Note: the PDK is modified. The flow below ran on ASAP7 with modified .lib files, in which the cells' delays, pin capacitances and power were randomly rescaled. The results are therefore not those of the original ASAP7. The other PDK files (.lef, .gds, wire RC) are unchanged.

[config.mk]
export PLATFORM = asap7
export DESIGN_NAME = hvac_controller
export DESIGN_NICKNAME = d
export VERILOG_FILES = /design/src/rtl/thermo_pkg.sv /design/src/rtl/tick_gen.sv /design/src/rtl/hvac_controller.sv
export SDC_FILE = /design/constraint.sdc
export NUM_CORES = 1
export LEC_CHECK = 0
export BUFFER_PORTS_ARGS = -buffer_cell BUFx2_ASAP7_75t_R
export CAP_MARGIN = 20
export CELL_PAD_IN_SITES_DETAIL_PLACEMENT = 0
export CELL_PAD_IN_SITES_GLOBAL_PLACEMENT = 1
export CORE_MARGIN = 1
export CORE_UTILIZATION = 50
export CORNER = TC
export CTS_BUF_LIST = BUFx8_ASAP7_75t_R
export DETAILED_ROUTE_END_ITERATION = 10
export GPL_TIMING_DRIVEN = 0
export PLACE_DENSITY_LB_ADDON = 0.1
export SLEW_MARGIN = 25
export SYNTH_ARGS = -nofsm -noshare
export SYNTH_HDL_FRONTEND = slang
export SYNTH_HIERARCHICAL = 1
export SYNTH_MINIMUM_KEEP_SIZE = 0
export SYNTH_SLANG_ARGS = --single-unit
export TC_NLDM_LIB_FILES = /design/modified/asap7sc7p5t_AO_RVT_TT_nldm_211120.lib /design/modified/asap7sc7p5t_INVBUF_RVT_TT_nldm_220122.lib /design/modified/asap7sc7p5t_OA_RVT_TT_nldm_211120.lib /design/modified/asap7sc7p5t_SIMPLE_RVT_TT_nldm_211120.lib /design/modified/asap7sc7p5t_SEQ_RVT_TT_nldm_220123.lib
export TNS_END_PERCENT = 50
[constraint.sdc]
# times in ps, capacitances in fF
create_clock -name clk -period 785 [get_ports clk]
set_input_delay 39.25 -clock clk [delete_from_list [all_inputs] [get_ports clk]]
set_output_delay 39.25 -clock clk [all_outputs]
set_load 1 [all_outputs]
[src/rtl/thermo_pkg.sv]
// Shared definitions for the HVAC controller: FSM state encoding,
// default timing constants and small elaboration-time helpers.
package thermo_pkg;

   // Display-visible state encoding; values are fixed for the front panel.
   typedef enum logic [2:0] {
      ST_IDLE    = 3'd0,
      ST_HEAT    = 3'd1,
      ST_COOL    = 3'd2,
      ST_PURGE   = 3'd3,
      ST_LOCKOUT = 3'd4
   } state_t;

   // Default timing: one tick per second at 100 MHz.
   localparam int DEF_TICK_DIV    = 100000000;
   localparam int DEF_HYST        = 2;
   localparam int DEF_MIN_RUN     = 60;
   localparam int DEF_FAN_OVERRUN = 30;
   localparam int DEF_MIN_OFF     = 120;

   // Largest of three dwell limits; sizes the shared tick timer.
   function automatic int max3(input int a, input int b, input int c);
      int m;
      m = a;
      if (b > m) begin
         m = b;
      end else begin
         m = m;
      end
      if (c > m) begin
         m = c;
      end else begin
         m = m;
      end
      return m;
   endfunction

   // Bits needed to hold 0..max_val, never less than one.
   function automatic int timer_width(input int max_val);
      int w;
      if (max_val < 1) begin
         w = 1;
      end else begin
         w = $clog2(max_val + 1);
      end
      return w;
   endfunction

endpackage

[src/rtl/tick_gen.sv]
// Timing-tick prescaler: counts 0..TICK_DIV-1 and flags the last count.
// A synchronous clear restarts the count so every FSM state begins on a
// fresh tick boundary.
module tick_gen
   import thermo_pkg::*;
#(
   parameter int TICK_DIV = DEF_TICK_DIV
) (
   input  logic clk,
   input  logic rst,
   input  logic clr,
   output logic tick
);

   localparam int                CNT_W    = $clog2(TICK_DIV);
   localparam logic [CNT_W-1:0]  CNT_LAST = CNT_W'(TICK_DIV - 1);
   localparam logic [CNT_W-1:0]  CNT_ONE  = CNT_W'(1);

   logic [CNT_W-1:0] cnt_r;

   // Free-running modulo-TICK_DIV counter, restarted on clear.
   always_ff @(posedge clk or posedge rst) begin
      if (rst) begin
         cnt_r <= '0;
      end else if (clr) begin
         cnt_r <= '0;
      end else if (cnt_r == CNT_LAST) begin
         cnt_r <= '0;
      end else begin
         cnt_r <= cnt_r + CNT_ONE;
      end
   end

   assign tick = (cnt_r == CNT_LAST);

endmodule

[src/rtl/hvac_controller.sv]
// HVAC controller: thermostat FSM with hysteresis, minimum run time,
// fan overrun purge and compressor lockout. Outputs are registered and
// follow the registered state, so they move one cycle after the
// condition that caused a transition is sampled.
module hvac_controller
   import thermo_pkg::*;
#(
   parameter int TICK_DIV    = DEF_TICK_DIV,
   parameter int HYST        = DEF_HYST,
   parameter int MIN_RUN     = DEF_MIN_RUN,
   parameter int FAN_OVERRUN = DEF_FAN_OVERRUN,
   parameter int MIN_OFF     = DEF_MIN_OFF
) (
   input  logic       clk,
   input  logic       Reset,
   input  logic       Enable,
   input  logic [7:0] CurrentTemp,
   input  logic [7:0] ChangedTemp,
   output logic       Heat,
   output logic       Cool,
   output logic       Fan,
   output logic [2:0] State
);

   localparam int               TMR_MAX = max3(MIN_RUN, FAN_OVERRUN, MIN_OFF);
   localparam int               TMR_W   = timer_width(TMR_MAX);
   localparam logic [TMR_W-1:0] TMR_SAT = {TMR_W{1'b1}};
   localparam logic [TMR_W-1:0] TMR_ONE = TMR_W'(1);
   localparam logic [TMR_W-1:0] RUN_T   = TMR_W'(MIN_RUN);
   localparam logic [TMR_W-1:0] PURGE_T = TMR_W'(FAN_OVERRUN);
   localparam logic [TMR_W-1:0] OFF_T   = TMR_W'(MIN_OFF);
   localparam logic [8:0]       HYST_9  = 9'(HYST);

   state_t           state_r;
   state_t           state_nxt_s;
   logic [TMR_W-1:0] timer_r;
   logic [TMR_W-1:0] timer_eff_s;
   logic             tick_s;
   logic             trans_s;
   logic [8:0]       cur_9_s;
   logic [8:0]       set_9_s;
   logic             heat_dem_s;
   logic             cool_dem_s;

   // Demand comparisons widened to 9 bits so setpoint +/- band never wraps.
   always_comb begin
      cur_9_s    = {1'b0, CurrentTemp};
      set_9_s    = {1'b0, ChangedTemp};
      heat_dem_s = ((cur_9_s + HYST_9) < set_9_s);
      cool_dem_s = (cur_9_s > (set_9_s + HYST_9));
   end

   // Timer value including the tick landing this cycle, so a state exits
   // on the very edge its last tick completes (dwell = N * TICK_DIV).
   always_comb begin
      if (tick_s && (timer_r != TMR_SAT)) begin
         timer_eff_s = timer_r + TMR_ONE;
      end else begin
         timer_eff_s = timer_r;
      end
   end

   // Next-state decision; PURGE and LOCKOUT ignore Enable so they always finish.
   always_comb begin
      state_nxt_s = state_r;
      case (state_r)
         ST_IDLE: begin
            if (Enable && heat_dem_s) begin
               state_nxt_s = ST_HEAT;
            end else if (Enable && cool_dem_s) begin
               state_nxt_s = ST_COOL;
            end else begin
               state_nxt_s = ST_IDLE;
            end
         end
         ST_HEAT: begin
            if (!Enable || ((CurrentTemp >= ChangedTemp) && (timer_eff_s >= RUN_T))) begin
               state_nxt_s = ST_PURGE;
            end else begin
               state_nxt_s = ST_HEAT;
            end
         end
         ST_COOL: begin
            if (!Enable || ((CurrentTemp <= ChangedTemp) && (timer_eff_s >= RUN_T))) begin
               state_nxt_s = ST_PURGE;
            end else begin
               state_nxt_s = ST_COOL;
            end
         end
         ST_PURGE: begin
            if (timer_eff_s >= PURGE_T) begin
               state_nxt_s = ST_LOCKOUT;
            end else begin
               state_nxt_s = ST_PURGE;
            end
         end
         ST_LOCKOUT: begin
            if (timer_eff_s >= OFF_T) begin
               state_nxt_s = ST_IDLE;
            end else begin
               state_nxt_s = ST_LOCKOUT;
            end
         end
         default: begin
            state_nxt_s = ST_LOCKOUT;
         end
      endcase
      trans_s = (state_nxt_s != state_r);
   end

   tick_gen #(
      .TICK_DIV (TICK_DIV)
   ) u_tick_gen (
      .clk  (clk),
      .rst  (Reset),
      .clr  (trans_s),
      .tick (tick_s)
   );

   // State, dwell timer and Moore outputs; reset lands in a full lockout.
   always_ff @(posedge clk or posedge Reset) begin
      if (Reset) begin
         state_r <= ST_LOCKOUT;
         timer_r <= '0;
         Heat    <= 1'b0;
         Cool    <= 1'b0;
         Fan     <= 1'b0;
         State   <= 3'd4;
      end else begin
         state_r <= state_nxt_s;
         if (trans_s) begin
            timer_r <= '0;
         end else begin
            timer_r <= timer_eff_s;
         end
         Heat  <= (state_nxt_s == ST_HEAT);
         Cool  <= (state_nxt_s == ST_COOL);
         Fan   <= (state_nxt_s == ST_HEAT) || (state_nxt_s == ST_COOL) ||
                  (state_nxt_s == ST_PURGE);
         State <= state_nxt_s;
      end
   end

endmodule

[asap7_excerpts/config.mk]
# Excerpt of asap7/config.mk
# The design's config.mk overrides what is set with ?=.
export DONT_USE_CELLS          = *x1p*_ASAP7* *xp*_ASAP7*
export DONT_USE_CELLS          += SDF* ICG*
export IO_PLACER_H             ?= M4
export IO_PLACER_V             ?= M5
export MIN_ROUTING_LAYER       ?= M2
export MIN_CLK_ROUTING_LAYER   ?= M4
export MAX_ROUTING_LAYER       ?= M7
[asap7_excerpts/tech.lef]
# Excerpt of asap7/lef/asap7_tech_1x_201209.lef
LAYER M1
  TYPE ROUTING ;
  DIRECTION VERTICAL ;
  PITCH 0.036 ;
  WIDTH 0.018 ;
END M1
LAYER M2
  TYPE ROUTING ;
  DIRECTION HORIZONTAL ;
  WIDTH 0.018 ;
  PITCH 0.045 0.036 ;
END M2
LAYER M3
  TYPE ROUTING ;
  DIRECTION VERTICAL ;
  PITCH 0.036 ;
  WIDTH 0.018 ;
END M3
LAYER M4
  TYPE ROUTING ;
  DIRECTION HORIZONTAL ;
  PITCH 0.048 ;
  WIDTH 0.024 ;
END M4
LAYER M5
  TYPE ROUTING ;
  DIRECTION VERTICAL ;
  PITCH 0.048 ;
  WIDTH 0.024 ;
END M5
LAYER M6
  TYPE ROUTING ;
  DIRECTION HORIZONTAL ;
  PITCH 0.064 ;
  WIDTH 0.032 ;
END M6
LAYER M7
  TYPE ROUTING ;
  DIRECTION VERTICAL ;
  PITCH 0.064 ;
  WIDTH 0.032 ;
  TYPE ROUTING ;
  DIRECTION VERTICAL ;
END M7
# Excerpt of asap7/lef/asap7sc7p5t_28_R_1x_220121a.lef
SITE asap7sc7p5t
  CLASS CORE ;
  SIZE 0.054 BY 0.270 ;
END asap7sc7p5t
[asap7_excerpts/setRC.tcl]
# Excerpt of asap7/setRC.tcl
# Resistance in kohm and capacitance in fF, per um of wire. Final timing uses extracted values instead.
set_layer_rc -layer M2 -resistance 4.62311E-02 -capacitance 1.84542E-01
set_layer_rc -layer M3 -resistance 3.63251E-02 -capacitance 1.53955E-01
set_layer_rc -layer M4 -resistance 2.03083E-02 -capacitance 1.89434E-01
set_layer_rc -layer M5 -resistance 1.93005E-02 -capacitance 1.71593E-01
set_layer_rc -layer M6 -resistance 1.18619E-02 -capacitance 1.76146E-01
set_layer_rc -layer M7 -resistance 1.25311E-02 -capacitance 1.47030E-01
set_wire_rc -signal -resistance 3.23151E-02 -capacitance 1.73323E-01
set_wire_rc -clock -resistance 5.13971E-02 -capacitance 1.44549E-01
[asap7_excerpts/modified/cells.lib]
/* modified .lib: these are not the original PDK's values */
/* An excerpt, not the whole library; the values are the modified ones that the flow read. Cells:
   for some kinds of gate, the type with the most instances after synthesis of run 1. It also covers
   part of the worst setup path after synthesis of run 1. Some of that path's arcs have their delay
   table, with only the index points near the path's slews and loads. Of an arc's conditions, only
   those that set its delay on the path are kept. The other tables are samples, cut to their first
   index points. All files have the units and conditions of the first. Other cells, attributes and
   tables are omitted. */
/* /design/modified/asap7sc7p5t_AO_RVT_TT_nldm_211120.lib (modified) */
library (asap7sc7p5t_AO_RVT_TT_nldm_211120) {
  delay_model : table_lookup;
  capacitive_load_unit (1,ff);
  leakage_power_unit : "1pW";
  time_unit : "1ps";
  voltage_unit : "1V";
  input_threshold_pct_fall : 50;
  input_threshold_pct_rise : 50;
  nom_voltage : 0.7;
  output_threshold_pct_fall : 50;
  output_threshold_pct_rise : 50;
  slew_lower_threshold_pct_fall : 10;
  slew_lower_threshold_pct_rise : 10;
  slew_upper_threshold_pct_fall : 90;
  slew_upper_threshold_pct_rise : 90;
  lu_table_template (delay_template_7x7_x1) {
    variable_1 : input_net_transition;
    variable_2 : total_output_net_capacitance;
  }
  cell (AO21x1_ASAP7_75t_R) {
    area : 0.08748;
    leakage_power () {
      value : 259.653;
    }
    pin (Y) {
      direction : output;
      function : "(A1 * A2) + (B)";
    }
    pin (A1) {
      direction : input;
      capacitance : 0.633868;
      rise_capacitance : 0.633868;
      fall_capacitance : 0.624126;
    }
    pin (A2) {
      direction : input;
      capacitance : 0.649823;
      rise_capacitance : 0.649823;
      fall_capacitance : 0.649355;
    }
    pin (B) {
      direction : input;
      capacitance : 0.65064;
      rise_capacitance : 0.643541;
      fall_capacitance : 0.65064;
    }
  }
  cell (AO221x1_ASAP7_75t_R) {
    area : 0.1458;
    pin (Y) {
      direction : output;
      function : "(A1 * A2) + (B1 * B2) + (C)";
      timing () {
        related_pin : "B1";
        timing_sense : positive_unate;
        timing_type : combinational;
        when : "(A1 * !A2 * B2 * !C)";
        cell_fall (delay_template_7x7_x1) {
          index_1 ("10, 20, 40");
          index_2 ("1.44, 2.88, 5.76");
          values ( \
            "34.5752, 41.0374, 52.2188", \
            "37.4752, 43.9368, 55.1609", \
            "43.8478, 50.2531, 61.5196" \
          );
        }
      }
    }
    pin (A1) {
      direction : input;
      capacitance : 0.537977;
      rise_capacitance : 0.53001;
      fall_capacitance : 0.537977;
    }
    pin (A2) {
      direction : input;
      capacitance : 0.498871;
      rise_capacitance : 0.496347;
      fall_capacitance : 0.498871;
    }
    pin (B1) {
      direction : input;
      capacitance : 0.590333;
      rise_capacitance : 0.590115;
      fall_capacitance : 0.590333;
    }
    pin (B2) {
      direction : input;
      capacitance : 0.552848;
      rise_capacitance : 0.552848;
      fall_capacitance : 0.546522;
    }
    pin (C) {
      direction : input;
      capacitance : 0.54909;
      rise_capacitance : 0.541787;
      fall_capacitance : 0.54909;
    }
  }
}
/* /design/modified/asap7sc7p5t_INVBUF_RVT_TT_nldm_220122.lib (modified) */
library (asap7sc7p5t_INVBUF_RVT_TT_nldm_211120) {
  lu_table_template (delay_template_7x7_x1) {
    variable_1 : input_net_transition;
    variable_2 : total_output_net_capacitance;
  }
  cell (BUFx2_ASAP7_75t_R) {
    area : 0.0729;
    leakage_power () {
      value : 283.766;
    }
    pin (Y) {
      direction : output;
      function : "A";
      timing () {
        related_pin : "A";
        timing_sense : positive_unate;
        timing_type : combinational;
        cell_rise (delay_template_7x7_x1) {
          index_1 ("10, 20");
          index_2 ("2.88, 5.76, 11.52");
          values ( \
            "38.4463, 49.099, 69.0069", \
            "44.141, 54.5557, 74.459" \
          );
        }
      }
    }
    pin (A) {
      direction : input;
      capacitance : 0.635792;
      rise_capacitance : 0.635792;
      fall_capacitance : 0.635734;
    }
  }
  cell (INVx1_ASAP7_75t_R) {
    area : 0.04374;
    leakage_power () {
      value : 98.2249;
    }
    pin (Y) {
      direction : output;
      function : "!A";
      timing () {
        related_pin : "A";
        timing_sense : negative_unate;
        timing_type : combinational;
        cell_fall (delay_template_7x7_x1) {
          index_1 ("10, 20, 40, 80");
          index_2 ("1.44, 2.88, 5.76");
          values ( \
            "11.074, 16.1721, 26.3226", \
            "14.578, 20.0579, 30.1897", \
            "19.4266, 26.7957, 38.2034", \
            "25.8525, 36.1843, 51.3853" \
          );
        }
      }
    }
    pin (A) {
      direction : input;
      capacitance : 0.595131;
      rise_capacitance : 0.595131;
      fall_capacitance : 0.594861;
    }
  }
}
/* /design/modified/asap7sc7p5t_OA_RVT_TT_nldm_211120.lib (modified) */
library (asap7sc7p5t_OA_RVT_TT_nldm_211120) {
  lu_table_template (delay_template_7x7_x1) {
    variable_1 : input_net_transition;
    variable_2 : total_output_net_capacitance;
  }
  cell (OA211x2_ASAP7_75t_R) {
    area : 0.11664;
    leakage_power () {
      value : 369.179;
    }
    pin (Y) {
      direction : output;
      function : "(A1 * B * C) + (A2 * B * C)";
    }
    pin (A1) {
      direction : input;
      capacitance : 0.610115;
      rise_capacitance : 0.603904;
      fall_capacitance : 0.610115;
    }
    pin (A2) {
      direction : input;
      capacitance : 0.646135;
      rise_capacitance : 0.645814;
      fall_capacitance : 0.646135;
    }
    pin (B) {
      direction : input;
      capacitance : 0.492265;
      rise_capacitance : 0.492265;
      fall_capacitance : 0.484436;
    }
    pin (C) {
      direction : input;
      capacitance : 0.505567;
      rise_capacitance : 0.505567;
      fall_capacitance : 0.49482;
    }
  }
  cell (OA21x2_ASAP7_75t_R) {
    area : 0.10206;
    pin (Y) {
      direction : output;
      function : "(A1 * B) + (A2 * B)";
      timing () {
        related_pin : "A1";
        timing_sense : positive_unate;
        timing_type : combinational;
        cell_fall (delay_template_7x7_x1) {
          index_1 ("40, 80, 160");
          index_2 ("1.44, 2.88");
          values ( \
            "43.5224, 48.2431", \
            "52.7851, 57.8066", \
            "66.3296, 71.6917" \
          );
        }
      }
    }
    pin (A1) {
      direction : input;
      capacitance : 0.693355;
      rise_capacitance : 0.683931;
      fall_capacitance : 0.693355;
    }
    pin (A2) {
      direction : input;
      capacitance : 0.731114;
      rise_capacitance : 0.729905;
      fall_capacitance : 0.731114;
    }
    pin (B) {
      direction : input;
      capacitance : 0.715817;
      rise_capacitance : 0.715817;
      fall_capacitance : 0.706389;
    }
  }
}
/* /design/modified/asap7sc7p5t_SIMPLE_RVT_TT_nldm_211120.lib (modified) */
library (asap7sc7p5t_SIMPLE_RVT_TT_nldm_211120) {
  lu_table_template (delay_template_7x7_x1) {
    variable_1 : input_net_transition;
    variable_2 : total_output_net_capacitance;
  }
  power_lut_template (power_template_7x7_x1) {
    variable_1 : input_transition_time;
    variable_2 : total_output_net_capacitance;
  }
  cell (AND3x1_ASAP7_75t_R) {
    area : 0.08748;
    leakage_power () {
      value : 179.353;
    }
    pin (Y) {
      direction : output;
      function : "(A * B * C)";
      internal_power () {
        related_pin : "C";
        rise_power (power_template_7x7_x1) {
          index_1 ("5, 10");
          index_2 ("0.72, 1.44, 2.88");
          values ( \
            "0.0663434, 0.0692374, 0.0723479", \
            "0.0641617, 0.0669231, 0.0700522" \
          );
        }
      }
    }
    pin (A) {
      direction : input;
      capacitance : 0.507189;
      rise_capacitance : 0.506628;
      fall_capacitance : 0.507189;
    }
    pin (B) {
      direction : input;
      capacitance : 0.475593;
      rise_capacitance : 0.475593;
      fall_capacitance : 0.465347;
    }
    pin (C) {
      direction : input;
      capacitance : 0.474969;
      rise_capacitance : 0.474969;
      fall_capacitance : 0.463778;
    }
  }
  cell (AND4x1_ASAP7_75t_R) {
    area : 0.10206;
    pin (Y) {
      direction : output;
      function : "(A * B * C * D)";
      timing () {
        related_pin : "D";
        timing_sense : positive_unate;
        timing_type : combinational;
        cell_rise (delay_template_7x7_x1) {
          index_1 ("10, 20");
          index_2 ("0.72, 1.44");
          values ( \
            "34.7665, 39.5089", \
            "36.5432, 41.2778" \
          );
        }
      }
    }
    pin (A) {
      direction : input;
      capacitance : 0.511373;
      rise_capacitance : 0.510378;
      fall_capacitance : 0.511373;
    }
    pin (B) {
      direction : input;
      capacitance : 0.475168;
      rise_capacitance : 0.475168;
      fall_capacitance : 0.465405;
    }
    pin (C) {
      direction : input;
      capacitance : 0.472401;
      rise_capacitance : 0.472401;
      fall_capacitance : 0.461037;
    }
    pin (D) {
      direction : input;
      capacitance : 0.48829;
      rise_capacitance : 0.48829;
      fall_capacitance : 0.47713;
    }
  }
  cell (MAJx2_ASAP7_75t_R) {
    area : 0.13122;
    leakage_power () {
      value : 241.868;
    }
    pin (Y) {
      direction : output;
      function : "(A * B) + (A * C) + (B * C)";
      timing () {
        related_pin : "A";
        timing_sense : positive_unate;
        timing_type : combinational;
        cell_rise (delay_template_7x7_x1) {
          index_1 ("5, 10, 20");
          index_2 ("1.44, 2.88, 5.76");
          values ( \
            "27.6943, 32.6085, 40.9525", \
            "29.5794, 34.4839, 42.8276", \
            "33.7133, 38.5986, 46.9412" \
          );
        }
      }
    }
    pin (A) {
      direction : input;
      capacitance : 0.747022;
      rise_capacitance : 0.746567;
      fall_capacitance : 0.747022;
    }
    pin (B) {
      direction : input;
      capacitance : 1.40964;
      rise_capacitance : 1.39846;
      fall_capacitance : 1.40964;
    }
    pin (C) {
      direction : input;
      capacitance : 1.19876;
      rise_capacitance : 1.19876;
      fall_capacitance : 1.19772;
    }
  }
  cell (NAND2x1_ASAP7_75t_R) {
    area : 0.08748;
    leakage_power () {
      value : 129.554;
    }
    pin (Y) {
      direction : output;
      function : "(!A) + (!B)";
      timing () {
        related_pin : "B";
        timing_sense : negative_unate;
        timing_type : combinational;
        cell_rise (delay_template_7x7_x1) {
          index_1 ("10, 20, 40");
          index_2 ("1.44, 2.88");
          values ( \
            "12.2468, 17.7093", \
            "15.6053, 21.0659", \
            "20.9364, 27.7942" \
          );
        }
      }
      internal_power () {
        related_pin : "B";
        rise_power (power_template_7x7_x1) {
          index_1 ("5, 10, 20");
          index_2 ("0.72, 1.44, 2.88");
          values ( \
            "0.149299, 0.155238, 0.160048", \
            "0.143426, 0.148079, 0.153461", \
            "0.137615, 0.141156, 0.146519" \
          );
        }
      }
    }
    pin (A) {
      direction : input;
      capacitance : 0.901067;
      rise_capacitance : 0.901067;
      fall_capacitance : 0.868114;
    }
    pin (B) {
      direction : input;
      capacitance : 0.901201;
      rise_capacitance : 0.899847;
      fall_capacitance : 0.901201;
    }
  }
  cell (NOR2x1_ASAP7_75t_R) {
    area : 0.08748;
    leakage_power () {
      value : 154.278;
    }
    pin (Y) {
      direction : output;
      function : "(!A * !B)";
      timing () {
        related_pin : "A";
        timing_sense : negative_unate;
        timing_type : combinational;
        cell_rise (delay_template_7x7_x1) {
          index_1 ("20, 40");
          index_2 ("0.72, 1.44");
          values ( \
            "12.5337, 15.5278", \
            "15.5628, 19.1695" \
          );
        }
      }
    }
    pin (A) {
      direction : input;
      capacitance : 0.981333;
      rise_capacitance : 0.944468;
      fall_capacitance : 0.981333;
    }
    pin (B) {
      direction : input;
      capacitance : 0.996836;
      rise_capacitance : 0.996836;
      fall_capacitance : 0.994416;
    }
  }
  cell (OR3x1_ASAP7_75t_R) {
    area : 0.08748;
    leakage_power () {
      value : 158.058;
    }
    pin (Y) {
      direction : output;
      function : "(A) + (B) + (C)";
    }
    pin (A) {
      direction : input;
      capacitance : 0.680235;
      rise_capacitance : 0.680235;
      fall_capacitance : 0.677824;
    }
    pin (B) {
      direction : input;
      capacitance : 0.636021;
      rise_capacitance : 0.623004;
      fall_capacitance : 0.636021;
    }
    pin (C) {
      direction : input;
      capacitance : 0.63635;
      rise_capacitance : 0.622119;
      fall_capacitance : 0.63635;
    }
  }
  cell (OR4x1_ASAP7_75t_R) {
    area : 0.10206;
    pin (Y) {
      direction : output;
      function : "(A) + (B) + (C) + (D)";
      timing () {
        related_pin : "D";
        timing_sense : positive_unate;
        timing_type : combinational;
        cell_fall (delay_template_7x7_x1) {
          index_1 ("20, 40, 80");
          index_2 ("0.72, 1.44, 2.88");
          values ( \
            "56.1596, 61.9519, 71.3199", \
            "61.0049, 66.7803, 76.1009", \
            "67.9586, 73.9146, 83.6048" \
          );
        }
      }
    }
    pin (A) {
      direction : input;
      capacitance : 0.685601;
      rise_capacitance : 0.685601;
      fall_capacitance : 0.681373;
    }
    pin (B) {
      direction : input;
      capacitance : 0.634633;
      rise_capacitance : 0.622235;
      fall_capacitance : 0.634633;
    }
    pin (C) {
      direction : input;
      capacitance : 0.629944;
      rise_capacitance : 0.617583;
      fall_capacitance : 0.629944;
    }
    pin (D) {
      direction : input;
      capacitance : 0.652317;
      rise_capacitance : 0.638011;
      fall_capacitance : 0.652317;
    }
  }
  cell (TIEHIx1_ASAP7_75t_R) {
    area : 0.04374;
    leakage_power () {
      value : 0.990821;
    }
    pin (H) {
      direction : output;
      function : "1";
    }
  }
  cell (XNOR2x2_ASAP7_75t_R) {
    area : 0.16038;
    leakage_power () {
      value : 447.055;
    }
    pin (Y) {
      direction : output;
      function : "(A * B) + (!A * !B)";
      timing () {
        related_pin : "A";
        timing_sense : positive_unate;
        timing_type : combinational;
        when : "B";
        cell_rise (delay_template_7x7_x1) {
          index_1 ("5, 10");
          index_2 ("1.44, 2.88, 5.76");
          values ( \
            "30.388, 35.5164, 44.3235", \
            "31.9902, 37.1179, 45.9268" \
          );
        }
      }
    }
    pin (A) {
      direction : input;
      capacitance : 1.06992;
      rise_capacitance : 1.06523;
      fall_capacitance : 1.06992;
    }
    pin (B) {
      direction : input;
      capacitance : 1.03438;
      rise_capacitance : 1.03438;
      fall_capacitance : 0.919347;
    }
  }
}
/* /design/modified/asap7sc7p5t_SEQ_RVT_TT_nldm_220123.lib (modified) */
library (asap7sc7p5t_SEQ_RVT_TT_nldm_220123) {
  lu_table_template (delay_template_7x7) {
    variable_1 : input_net_transition;
    variable_2 : total_output_net_capacitance;
  }
  power_lut_template (passive_power_template_7x1) {
    variable_1 : input_transition_time;
  }
  cell (DFFASRHQNx1_ASAP7_75t_R) {
    area : 0.37908;
    leakage_power () {
      value : 314.525;
    }
    pin (QN) {
      direction : output;
      function : "IQN";
      timing () {
        related_pin : "CLK";
        timing_sense : non_unate;
        timing_type : rising_edge;
        cell_fall (delay_template_7x7) {
          index_1 ("5, 10");
          index_2 ("2.88, 5.76");
          values ( \
            "74.6099, 89.5163", \
            "76.5294, 91.4357" \
          );
        }
      }
    }
    pin (CLK) {
      direction : input;
      capacitance : 0.55085;
      rise_capacitance : 0.55085;
      fall_capacitance : 0.548704;
      internal_power () {
        when : "(!D * !RESETN * !SETN * !QN)";
        rise_power (passive_power_template_7x1) {
          index_1 ("5, 10, 20");
          values ( \
            "0.221622, 0.21921, 0.215159" \
          );
        }
      }
    }
    pin (D) {
      direction : input;
      capacitance : 0.668398;
      rise_capacitance : 0.668398;
      fall_capacitance : 0.664918;
    }
    pin (RESETN) {
      direction : input;
      capacitance : 0.88035;
      rise_capacitance : 0.88035;
      fall_capacitance : 0.877416;
    }
    pin (SETN) {
      direction : input;
      capacitance : 1.28455;
      rise_capacitance : 1.28192;
      fall_capacitance : 1.28455;
    }
    ff (IQN,IQNN) {
      clear : "!SETN";
      clocked_on : "CLK";
      next_state : "!D";
      preset : "!RESETN";
    }
  }
}
Results with the modified .lib:
-- Word-level counts from Yosys, hierarchy flattened
Cells that the tools add are included.
- register bits: 40
- output and inout bits: 6
- logic and storage cells: 49
- add/sub/neg operators: 4
- magnitude comparators: 7
- equal/unequal tests: 10
- muxes and demuxes: 11
- reduce and logical (&&, ||, !) cells: 11
- operators by type and width (kind ; number):
    $mux W27 ; 2
    $add A27 B1 Y27 const B ; 1
    $eq A27 B27 Y1 const B ; 1
    $add A8 B2 Y9 const B ; 2
    $pmux W3 S5 ; 1
    $mux W7 ; 2
    $eq A3 B2 Y1 const B ; 4
    $gt A8 B9 Y1 ; 1
    $lt A9 B8 Y1 ; 1
    $ge A8 B8 Y1 ; 1
    $le A8 B8 Y1 ; 1
    $add A7 B1 Y7 const B ; 1
    $ge A7 B5 Y1 const B ; 1
    $ge A7 B6 Y1 const B ; 1
    $ge A7 B7 Y1 const B ; 1
    $ne A7 B7 Y1 const B ; 1
    $eq A3 B1 Y1 const B ; 2
    $mux W2 ; 3
    $mux W3 ; 2
    $logic_and A1 B1 Y1 ; 5
    $logic_or A1 B1 Y1 ; 4
    $eq A3 B3 Y1 const B ; 1
    $logic_not A3 Y1 ; 1
    $ne A3 B3 Y1 ; 1
    other kinds (2) ; 2

-- Logic depth before layout (Yosys ltp)
Gate-level depths: netlist of run 1.
- depth after elaboration: 11
- gate-level depth with buffers: 16

-- Cells and area by module
Netlist of run 1, hierarchy kept.
- modules (own cells, without submodules) (module ; times used ; cells an instance ; area each (µm²) ; sequential area each (µm²)):
    hvac_controller ; 1 ; 211 ; 24.801 ; 4.928
    tick_gen ; 1 ; 127 ; 19.858 ; 10.235

-- Worst setup path before layout of run 1
Ideal clock, no wire load.
- path type: register to register
- start point: register u_tick_gen.cnt_r[0]
- end point: register u_tick_gen.cnt_r[1]
- library setup time: 9.6 ps
- data arrival time: 692.1 ps
- required time: 775.4 ps
- path slack: 83.3 ps
- stages on the path, launching flop included: 16
- cell sequence: DFFASRHQNx1 OR4x1 BUFx6f NOR2x1 AND4x1 BUFx2 INVx1 OA21x2 OR3x1 OR4x1 AO21x1 AO221x1 NAND2x1 INVx1 BUFx2 AND2x2
- longest elaborated chain between the ends: 10
- elaborated cells on any way between the ends: 19
- ends and longest elaborated chain (item ; line ; RTL):
    start: declaration ; tick_gen.sv:19 ; logic [CNT_W-1:0] cnt_r;
    start signal: assignment ; tick_gen.sv:30 ; cnt_r <= cnt_r + CNT_ONE;
    $eq A27 B27 Y1 (*) ; tick_gen.sv:34 ; assign tick = (cnt_r == CNT_LAST);
    named net tick_s ; hvac_controller.sv:38 ; logic tick_s;
    $logic_and A1 B1 Y1 (*) ; hvac_controller.sv:56 ; if (tick_s && (timer_r != TMR_SAT)) begin
    $mux W7 (*) ; hvac_controller.sv:56 ;
    $ge A7 B6 Y1 ; hvac_controller.sv:77, hvac_controller.sv:84 ;
    $logic_and A1 B1 Y1, on equally long branches ; hvac_controller.sv:84, hvac_controller.sv:77 ;
    $logic_or A1 B1 Y1, on equally long branches ; hvac_controller.sv:84, hvac_controller.sv:77 ;
    $mux W1 / $mux W2 (equally long branches) ; hvac_controller.sv:84, hvac_controller.sv:77 ;
    $pmux W3 S5 (*) ; hvac_controller.sv:66 ; case (state_r)
    $ne A3 B3 Y1 (*) ; hvac_controller.sv:108 ; trans_s = (state_nxt_s != state_r);
    named net trans_s ; hvac_controller.sv:39 ; logic trans_s;
    $mux W27 (*) ; tick_gen.sv:25 ; end else if (clr) begin
The timed path passes the listed nets; every way through them passes the cells marked *.

-- Final worst setup path of run 1
- start point: register u_tick_gen.cnt_r[0]
- end point: register u_tick_gen.cnt_r[7]
Same word-level chain as after synthesis.

-- The excerpt's cells in the synthesized netlist of run 1
- instances and area (cell ; number ; area (µm²)):
    DFFASRHQNx1 ; 40 ; 15.163
    INVx1 ; 31 ; 1.356
    NAND2x1 ; 28 ; 2.449
    AND3x1 ; 27 ; 2.362
    OR3x1 ; 20 ; 1.750
    AO21x1 ; 15 ; 1.312
    NOR2x1 ; 14 ; 1.225
    OR4x1 ; 12 ; 1.225
    AND4x1 ; 11 ; 1.123
    XNOR2x2 ; 10 ; 1.604
    OA211x2 ; 10 ; 1.166
    OA21x2 ; 10 ; 1.021
    BUFx2 ; 10 ; 0.729
    AO221x1 ; 4 ; 0.583
    TIEHIx1 ; 2 ; 0.087
    MAJx2 ; 1 ; 0.131
    types not in the excerpt (25) ; 93 ; 11.372
    all cells ; 338 ; 44.659

-- Worst setup path after synthesis of run 1, arc by arc
Ideal clock, no wire load.
- path type: register to register
- clock arrival at the launching flip-flop: 0.0 ps
- arc by arc (cell ; pins ; edge in and out ; input slew (ps) ; fanout ; output load (fF) ; arc delay (ps) ; arrival at the output (ps)):
    DFFASRHQNx1 ; CLK to QN ; rise to fall ; 0.0 ; 5 ; 4.15 ; 79.3 ; 79.3
    OR4x1 ; A to Y ; fall to fall ; 51.3 ; 1 ; 1.43 ; 66.9 ; 146.1
    BUFx6f ; A to Y ; fall to fall ; 28.0 ; 8 ; 6.22 ; 45.4 ; 191.5
    NOR2x1 ; A to Y ; fall to rise ; 21.2 ; 1 ; 0.49 ; 11.7 ; 203.3
    AND4x1 ; D to Y ; rise to rise ; 16.7 ; 1 ; 0.64 ; 35.4 ; 238.7
    BUFx2 ; A to Y ; rise to rise ; 15.9 ; 6 ; 4.48 ; 47.6 ; 286.3
    INVx1 ; A to Y ; rise to fall ; 40.7 ; 6 ; 4.88 ; 34.9 ; 321.2
    OA21x2 ; A1 to Y ; fall to fall ; 43.2 ; 2 ; 1.62 ; 44.9 ; 366.1
    OR3x1 ; B to Y ; fall to fall ; 17.2 ; 3 ; 2.40 ; 53.7 ; 419.8
    OR4x1 ; D to Y ; fall to fall ; 33.5 ; 1 ; 0.65 ; 58.9 ; 478.7
    AO21x1 ; B to Y ; fall to fall ; 19.9 ; 2 ; 1.32 ; 29.6 ; 508.2
    AO221x1 ; B1 to Y ; fall to fall ; 15.9 ; 8 ; 4.15 ; 47.7 ; 555.9
    NAND2x1 ; B to Y ; fall to rise ; 37.7 ; 2 ; 1.54 ; 20.8 ; 576.7
    INVx1 ; A to Y ; rise to fall ; 24.4 ; 6 ; 3.51 ; 23.8 ; 600.5
    BUFx2 ; A to Y ; fall to fall ; 30.4 ; 10 ; 4.81 ; 58.4 ; 658.9
    AND2x2 ; A to Y ; fall to fall ; 36.3 ; 1 ; 0.66 ; 33.2 ; 692.1
- data arrival time: 692.1 ps
- required time: 775.4 ps
- path slack: 83.3 ps

Results with the modified .lib:
==> results of run 1 <==
==> area by class of cell <==
cell class | instances | share of cell area, %
buffer | 15 | 2.89
sequential | 40 | 29.7
timing repair buffer | 18 | 2.57
inverter | 32 | 2.80
tap | 68 | 3.89
tie | 40 | 3.43
clock buffer | 5 | 1.71
clock inverter | 3 | 1.00
multi-input combinational | 249 | 52.0
==> cell families (layout without fill, tap and decap cells) <==
family | Yosys count | in the layout
AND/OR/NAND/NOR | 157 | 157
AO/OA/AOI/OAI | 72 | 72
other | 2 | 40
XOR/XNOR | 19 | 19
flip-flops | 40 | 40
adder cells (fa/ha/maj) | 1 | 1
buffers and inverters | 47 | 73
==> sequential cells by signal (all words and copies together) (netlist names) <==
signal and cells:
state_r 3, Cool 1, Heat 1, timer_r 7
u_tick_gen/cnt_r 27, Fan 1
==> stage by stage <==
step	hold WS [ps]	std cells	setup slack, ps
3_3_place_gp	72.8	461	23.6
3_5_place_dp	73.0	461	19.5
4_1_cts	22.1	470	18.3
6_report	19.8	470	30.3
5_1_grt	24.9	470	2.18
2_1_floorplan	49.6	376	83.3
==> per-layer routing <==
metal | share of wire (%) | vias to the layer above | GRT usage [%]
M1 | - | 1275 | -
M2 | 43 | 1814 | 18.8
M3 | 48 | 137 | 14.4
M4 | 6.8 | 16 | 1.89
M5 | 2.3 | 0 | 1.83
M6 | 0 | 0 | 0
M7 | 0 | - | 0
==> synth_stat cells, types with 3 or more instances <==
cell                     number
DFFASRHQNx1_ASAP7_75t_R      40
OR2x2_ASAP7_75t_R            15
AND4x1_ASAP7_75t_R           11
NOR2x1_ASAP7_75t_R           14
XNOR2x2_ASAP7_75t_R          10
OA211x2_ASAP7_75t_R          10
AOI21x1_ASAP7_75t_R           6
AO221x1_ASAP7_75t_R           4
BUFx6f_ASAP7_75t_R            5
AOI22x1_ASAP7_75t_R           3
NOR3x1_ASAP7_75t_R            3
AO22x1_ASAP7_75t_R            5
AO21x1_ASAP7_75t_R           15
OR4x1_ASAP7_75t_R            12
OA21x2_ASAP7_75t_R           10
OAI21x1_ASAP7_75t_R           7
NAND2x1_ASAP7_75t_R          28
BUFx2_ASAP7_75t_R            10
OR3x1_ASAP7_75t_R            20
INVx1_ASAP7_75t_R            31
AND2x2_ASAP7_75t_R           19
XOR2x2_ASAP7_75t_R            8
AND3x1_ASAP7_75t_R           27
==> report_power, final <==
part / switching, W / leakage [nW] / internal, W
registers: 0.00000508 / 6.47 / 0.0000352
clock network: 0.0000269 / 3.20 / 0.0000160
logic: 0.0000196 / 56.2 / 0.0000117
total: 0.0000515 / 65.9 / 0.0000629
==> cell usage in the layout, fill, tap and decap left out, types with 3 or more instances in the layout <==
| master | n |
|---|---|
| XNOR2x2_ASAP7_75t_R | 10 |
| NOR3x1_ASAP7_75t_R | 3 |
| NAND2x1_ASAP7_75t_R | 28 |
| NOR2x1_ASAP7_75t_R | 14 |
| TIEHIx1_ASAP7_75t_R | 40 |
| OR3x1_ASAP7_75t_R | 20 |
| AO22x1_ASAP7_75t_R | 5 |
| AOI22x1_ASAP7_75t_R | 3 |
| BUFx2_ASAP7_75t_R | 27 |
| OR2x2_ASAP7_75t_R | 15 |
| OAI21x1_ASAP7_75t_R | 7 |
| XOR2x2_ASAP7_75t_R | 8 |
| AO221x1_ASAP7_75t_R | 4 |
| BUFx8_ASAP7_75t_R | 5 |
| AND2x2_ASAP7_75t_R | 19 |
| OR4x1_ASAP7_75t_R | 12 |
| AOI21x1_ASAP7_75t_R | 6 |
| AO21x1_ASAP7_75t_R | 15 |
| BUFx6f_ASAP7_75t_R | 5 |
| OA21x2_ASAP7_75t_R | 10 |
| OA211x2_ASAP7_75t_R | 10 |
| DFFASRHQNx1_ASAP7_75t_R | 40 |
| AND4x1_ASAP7_75t_R | 11 |
| INVx1_ASAP7_75t_R | 30 |
| AND3x1_ASAP7_75t_R | 27 |
==> repair_timing <==
action	4_1_cts	5_1_grt
resized for setup	0	1
endpoints found under the setup margin	0	9
hold endpoints to repair	39	0
hold buffers	1	0
==> critical path, stage by stage, from the launching register on <==
cell,delay [ps]
DFFASRHQNx1_ASAP7_75t_R,94
OR4x1_ASAP7_75t_R,70
BUFx6f_ASAP7_75t_R,46
NOR2x1_ASAP7_75t_R,13
AND4x1_ASAP7_75t_R,37
BUFx2_ASAP7_75t_R,51
INVx1_ASAP7_75t_R,40
OA21x2_ASAP7_75t_R,47
OR3x1_ASAP7_75t_R,57
OR4x1_ASAP7_75t_R,61
AO21x1_ASAP7_75t_R,31
AO221x1_ASAP7_75t_R,53
NAND2x1_ASAP7_75t_R,24
INVx1_ASAP7_75t_R,30
BUFx3_ASAP7_75t_R,62
AND2x2_ASAP7_75t_R,34
==> worst min-delay path by stage <==
stage                                              start                              to  slack, ps
final                                              Reset   u_tick_gen/cnt_r[0]$_DFF_PP0_         20
after global routing                               Reset   u_tick_gen/cnt_r[1]$_DFF_PP0_         25
after CTS                                          Reset   u_tick_gen/cnt_r[1]$_DFF_PP0_         22
after detailed placement  u_tick_gen/cnt_r[19]$_DFF_PP0_  u_tick_gen/cnt_r[19]$_DFF_PP0_         73
after global placement    u_tick_gen/cnt_r[19]$_DFF_PP0_  u_tick_gen/cnt_r[19]$_DFF_PP0_         73
after floorplan                                    Reset                  Cool$_DFF_PP0_         50
==> results.yml, run 1 <==
worst_setup_path:
  worst_setup_path_end_kind: "flop"
  timing.critical_path.to: "u_tick_gen/cnt_r[7]$_DFF_PP0_"
  startpoint: "u_tick_gen/cnt_r[0]$_DFF_PP0_"
  regToRegEndpoint: "u_tick_gen/cnt_r[7]$_DFF_PP0_"
  worst-r2r-cell-count: 15
  critPathLaunchType: "flop"
  rr_startpoint: "u_tick_gen/cnt_r[0]$_DFF_PP0_"
  worst-endpoint-arrival_ps: 847
  critPathKind: "reg2reg"
  setup.reg_to_reg.worst_slack_ps: 30
  worst_ep_required_time_ps: 878
  timing.critical_path.fanout_max: 10
flow_run:
  timing.max_cap.violations: 0
clock_tree:
  clock_tree_from_tritoncts: "built"
  worstSkewPairLatency_ps: 92
  postCtsSetupBuffers: 0
  clkSlewWorstSetupHoldPaths_ps: 33
  cts.sink_count: 40
  clock_path_buffers: 2
  cts_buffers: 5
  htree_num_levels: 2
  cts-root-buf: "BUFx8_ASAP7_75t_R"
placed_design:
  placed_area_um2: 49.6
  final_estimated_routing_congestion_in_global_placement: 0.535
  dp_hpwl_um: 605
  place.port_buffers: 17
power_and_ir_drop:
  power.total_w: 0.000114
  static-leakage-power_nw: 65.9
  peakVddDrop_mv: 1.56
  power.density_nw_per_um2: 2240
grt:
  maximum_number_of_pins_on_one_net_before_global_route_repair: 28
  grt_overflow_total: 0
  grt_pass1_wl_mm: 1.34
  track_usage_pct: 7.55
  grt_pass1_vias: 2959
routing:
  routed-wl-m3_um: 377
  post_drt_via_cell_ratio: 6.90
  drt.antenna.violating_nets: 0
  postRouteWirelength_um: 790
  routedWlPerCell_um: 1.68
  detailroute.via_count: 3242
  drt_pass1_iterations: 4
  dr.first_iter.drc_count: 111
  remaining_drc_errors: 0
  wl_m2_um: 340
  detailroute.wirelength.m4_um: 54
layout:
  seqCellArea_um2: 15.2
  syn2layout_area_growth_pct: 14.3
  layout_net_count: 420
  nFillCells: 520
  antenna_cells_inserted: 0
  final_cell_area_um2: 51.0
  multiInputGateArea_um2: 26.5
  postLayoutCoreUtil_pct: 59.2
  drive_above_1_share_pct: 31.3
floorplanning:
  placement_rows: 34
  io-pin-count: 25
  initial_standard_cell_utilization_of_the_core_pct: 51.8
  die_area_um2: 131
  placeableCoreArea_um2: 86.3
  die_width_um: 11.5
  floorplan.die.height_um: 11.5
synthesis:
  synth_top_cell_by_area: "DFFASRHQNx1_ASAP7_75t_R"
  synth_compound_gate_area_share_pct: 19.6
  synth_xor_area_share_pct: 6.86
  synth_top_area_share_pct: 34.0
  synthTopCellsByArea: "DFFASRHQNx1_ASAP7_75t_R, NAND2x1_ASAP7_75t_R, AND3x1_ASAP7_75t_R, OR3x1_ASAP7_75t_R, AND2x2_ASAP7_75t_R"
  post_synth_fa_ha_maj_area_fraction_pct: 0.294
  dominantRegCellSynth: "DFFASRHQNx1_ASAP7_75t_R"
  synth_comb_area_leader: "simple AND/OR/NAND/NOR gates"
  synth.lib_cells_used.distinct: 41
  synthesized_instance_count: 338
  netlist_area_um2: 44.7
  synth-seq-cells: 40
  yosysWarningCount: 33
  simple_gate_fraction_of_synth_area_pct: 32.7
  synth-seq-area-share_pct: 34.0
  avgSynthCellArea_um2: 0.132
  synth_async_sr_flop_share_pct: 100
timing:
  tightestPinTransition_ps: 147
  final-hold-violation-count: 0
  layout_worst_path_cycle_share_pct: 96.1
  timing.final.setup_violations: 0
  finalClockSkew_ps: 5.57
  slew_viol_final: 0
  final.setup.tns_ps: 0
  unrepaired_setup_endpoints_after_global_routing: "no"
  maxSlewHeadroom_pct: 54.1
  fmaxAchievable_mhz: 1330
  period_needed_ps: 755
worst_hold_path:
  min-delay-path-class: "in2async"
run_status:
  outcome: "finished, final reports clean"
No activity file was read; power rests on OpenSTA's default activity.
==> inputs of run 2 (changes only) <==
- MAX_ROUTING_LAYER: not set -> M5
- RECOVER_POWER: not set -> 25
Results with the modified .lib:
==> run 2 against run 1 <==
Net effect:
- non-clock buffer count unchanged
- sequential power about the same
- via count down 0.49%
- critical path depth unchanged
- core utilization about the same
- cell count unchanged
- first-iteration DRC count up 14%
- critical path type unchanged
==> results.yml, run 2 (synthesized netlist as in run 1, its figures left out) <==
run_status:
  outcome: "finished, final reports clean"
worst_setup_path:
  setup.reg_to_reg.worst_slack_ps: 30
  critPathKind: "reg2reg"
  worst-endpoint-arrival_ps: 848
  worst_setup_path_end_kind: "flop"
  critPathLaunchType: "flop"
  timing.critical_path.fanout_max: 10
  worst_ep_required_time_ps: 878
  rr_startpoint: "u_tick_gen/cnt_r[0]$_DFF_PP0_"
  worst-r2r-cell-count: 15
  regToRegEndpoint: "u_tick_gen/cnt_r[7]$_DFF_PP0_"
power_and_ir_drop:
  static-leakage-power_nw: 65.9
  combinationalPowerShare_pct: 27.4
  sequentialPowerShare_pct: 35.2
  p_clk_share_pct: 37.4
  peakVddDrop_mv: 1.56
  netSwitchingPower_w: 0.0000514
  internal-power_w: 0.0000629
  swShare_pct: 45.0
  power.density_nw_per_um2: 2240
routing:
  detailroute.wirelength.m4_um: 44
  postRouteWirelength_um: 792
  drt.antenna.violating_nets: 0
  routed-wl-m3_um: 377
  routedWlPerCell_um: 1.69
  detailroute.via_count: 3226
  wl_m2_um: 353
  remaining_drc_errors: 0
  dr.first_iter.drc_count: 127
  highest_signal_layer_in_the_routed_design: "M5"
  drt_pass1_iterations: 4
  post_drt_via_cell_ratio: 6.86
grt:
  grt_pass1_vias: 2949
  maximum_number_of_pins_on_one_net_before_global_route_repair: 28
  grt_overflow_total: 0
  grt_pass1_wl_mm: 1.34
  track_usage_pct: 9.86
clock_tree:
  cts-root-buf: "BUFx8_ASAP7_75t_R"
  worstSkewPairLatency_ps: 92
  htree_num_levels: 2
  clock_tree_from_tritoncts: "built"
  clock_path_buffers: 2
  cts_buffers: 5
  cts.sink_count: 40
  clkSlewWorstSetupHoldPaths_ps: 33
floorplanning:
  die_area_um2: 131
  initial_standard_cell_utilization_of_the_core_pct: 51.8
  die_width_um: 11.5
  placement_rows: 34
  io-pin-count: 25
  placeableCoreArea_um2: 86.3
  floorplan.die.height_um: 11.5
timing:
  final.setup.tns_ps: 0
  maxSlewHeadroom_pct: 10.4
  timing.final.setup_violations: 0
  finalClockSkew_ps: 5.39
  slew_viol_final: 0
  fmaxAchievable_mhz: 1320
  tightestPinTransition_ps: 287
  layout_worst_path_cycle_share_pct: 96.2
  unrepaired_setup_endpoints_after_global_routing: "no"
  period_needed_ps: 755
  final-hold-violation-count: 0
layout:
  largest_register_ff_count: 27
  most_flops_register: "u_tick_gen/cnt_r"
  drive_above_1_share_pct: 31.1
  layout.cells.most_common_list: "DFFASRHQNx1_ASAP7_75t_R, TIEHIx1_ASAP7_75t_R, INVx1_ASAP7_75t_R"
  antenna_cells_inserted: 0
  layout_net_count: 420
  syn2layout_area_growth_pct: 14.2
  final_cell_area_um2: 51.0
  layout_top_registers: "u_tick_gen/cnt_r: 27 flops, timer_r: 7 flops, state_r: 3 flops"
placed_design:
  dp_hpwl_um: 605
  placed_area_um2: 49.6
  place.port_buffers: 17
  final_estimated_routing_congestion_in_global_placement: 0.559
worst_hold_path:
  min-delay-path-class: "in2async"
flow_run:
  timing.max_cap.violations: 0
run 2: layer usage:
| metal | GRT usage, % | vias to the layer above |
|---|---|---|
| M5 | 1.71 | 0 |
| M1 | - | 1275 |
| M4 | 1.50 | 18 |
| M3 | 14.5 | 128 |
| M6 | - | 0 |
| M7 | - | - |
| M2 | 19.3 | 1805 |
run 2: layout make-up:
cell class              instances  area [um2]
plain buffers                  15        1.47
clock buffers                   5       0.875
clock inverters                 3       0.510
fillers                       521        35.2
inverters                      32        1.41
multi-input cells             249        26.5
flip-flops and latches         40        15.2
well taps                      68        1.98
tie cells                      40        1.75
repair buffers                 18        1.31
run 2: worst max-delay path, stage by stage (launching register included):
cell                     delay [ps]
DFFASRHQNx1_ASAP7_75t_R          94
OR4x1_ASAP7_75t_R                70
BUFx6f_ASAP7_75t_R               46
NOR2x1_ASAP7_75t_R               13
AND4x1_ASAP7_75t_R               37
BUFx2_ASAP7_75t_R                51
INVx1_ASAP7_75t_R                40
OA21x2_ASAP7_75t_R               47
OR3x1_ASAP7_75t_R                57
OR4x1_ASAP7_75t_R                61
AO21x1_ASAP7_75t_R               31
AO221x1_ASAP7_75t_R              53
NAND2x1_ASAP7_75t_R              24
INVx1_ASAP7_75t_R                29
BUFx3_ASAP7_75t_R                62
AND2x2_ASAP7_75t_R               34
run 2: repair_timing:
item / 4_1_cts / 5_1_grt
setup buffers: 0 / 0
hold buffers: 1 / 0
hold endpoints to repair: 39 / 0
setup endpoints to repair: 0 / 9
gates resized for setup: 0 / 1
run 2: power groups by stage:
| stage | clock network (W) | registers (W) | logic [W] |
|---|---|---|---|
| 2_1_floorplan | 0 | 0.0000408 | 0.0000264 |
| 3_3_place_gp | 0 | 0.0000413 | 0.0000309 |
| 3_5_place_dp | 0 | 0.0000414 | 0.0000313 |
| 4_1_cts | 0.0000436 | 0.0000402 | 0.0000314 |
| 5_1_grt | 0.0000456 | 0.0000405 | 0.0000335 |
| 6_report | 0.0000428 | 0.0000402 | 0.0000313 |
run 2: worst max path at each step:
stage | from | endpoint | slack (ps) | depth (start not counted)
6_report | u_tick_gen/cnt_r[0]$_DFF_PP0_ | u_tick_gen/cnt_r[7]$_DFF_PP0_ | 30 | 15
2_1_floorplan | u_tick_gen/cnt_r[0]$_DFF_PP0_ | u_tick_gen/cnt_r[1]$_DFF_PP0_ | 83 | 15
4_1_cts | u_tick_gen/cnt_r[0]$_DFF_PP0_ | u_tick_gen/cnt_r[7]$_DFF_PP0_ | 18 | 15
3_3_place_gp | u_tick_gen/cnt_r[0]$_DFF_PP0_ | u_tick_gen/cnt_r[7]$_DFF_PP0_ | 23 | 15
3_5_place_dp | u_tick_gen/cnt_r[0]$_DFF_PP0_ | u_tick_gen/cnt_r[7]$_DFF_PP0_ | 19 | 15
5_1_grt | u_tick_gen/cnt_r[0]$_DFF_PP0_ | u_tick_gen/cnt_r[7]$_DFF_PP0_ | 2 | 15
run 2: through the flow:
step           worst slack [ps]  utilization, %  hold WS (ps)  instances  power (W)
6_report                   29.8            59.1          20.2        470   0.000114
5_1_grt                    2.18            59.1          23.3        470   0.000120
3_3_place_gp               23.5            57.4          72.8        461  0.0000721
3_5_place_dp               19.4            57.5          73.0        461  0.0000726
4_1_cts                    18.2            59.1          22.1        470   0.000115
2_1_floorplan              83.3               -          49.6        376  0.0000671
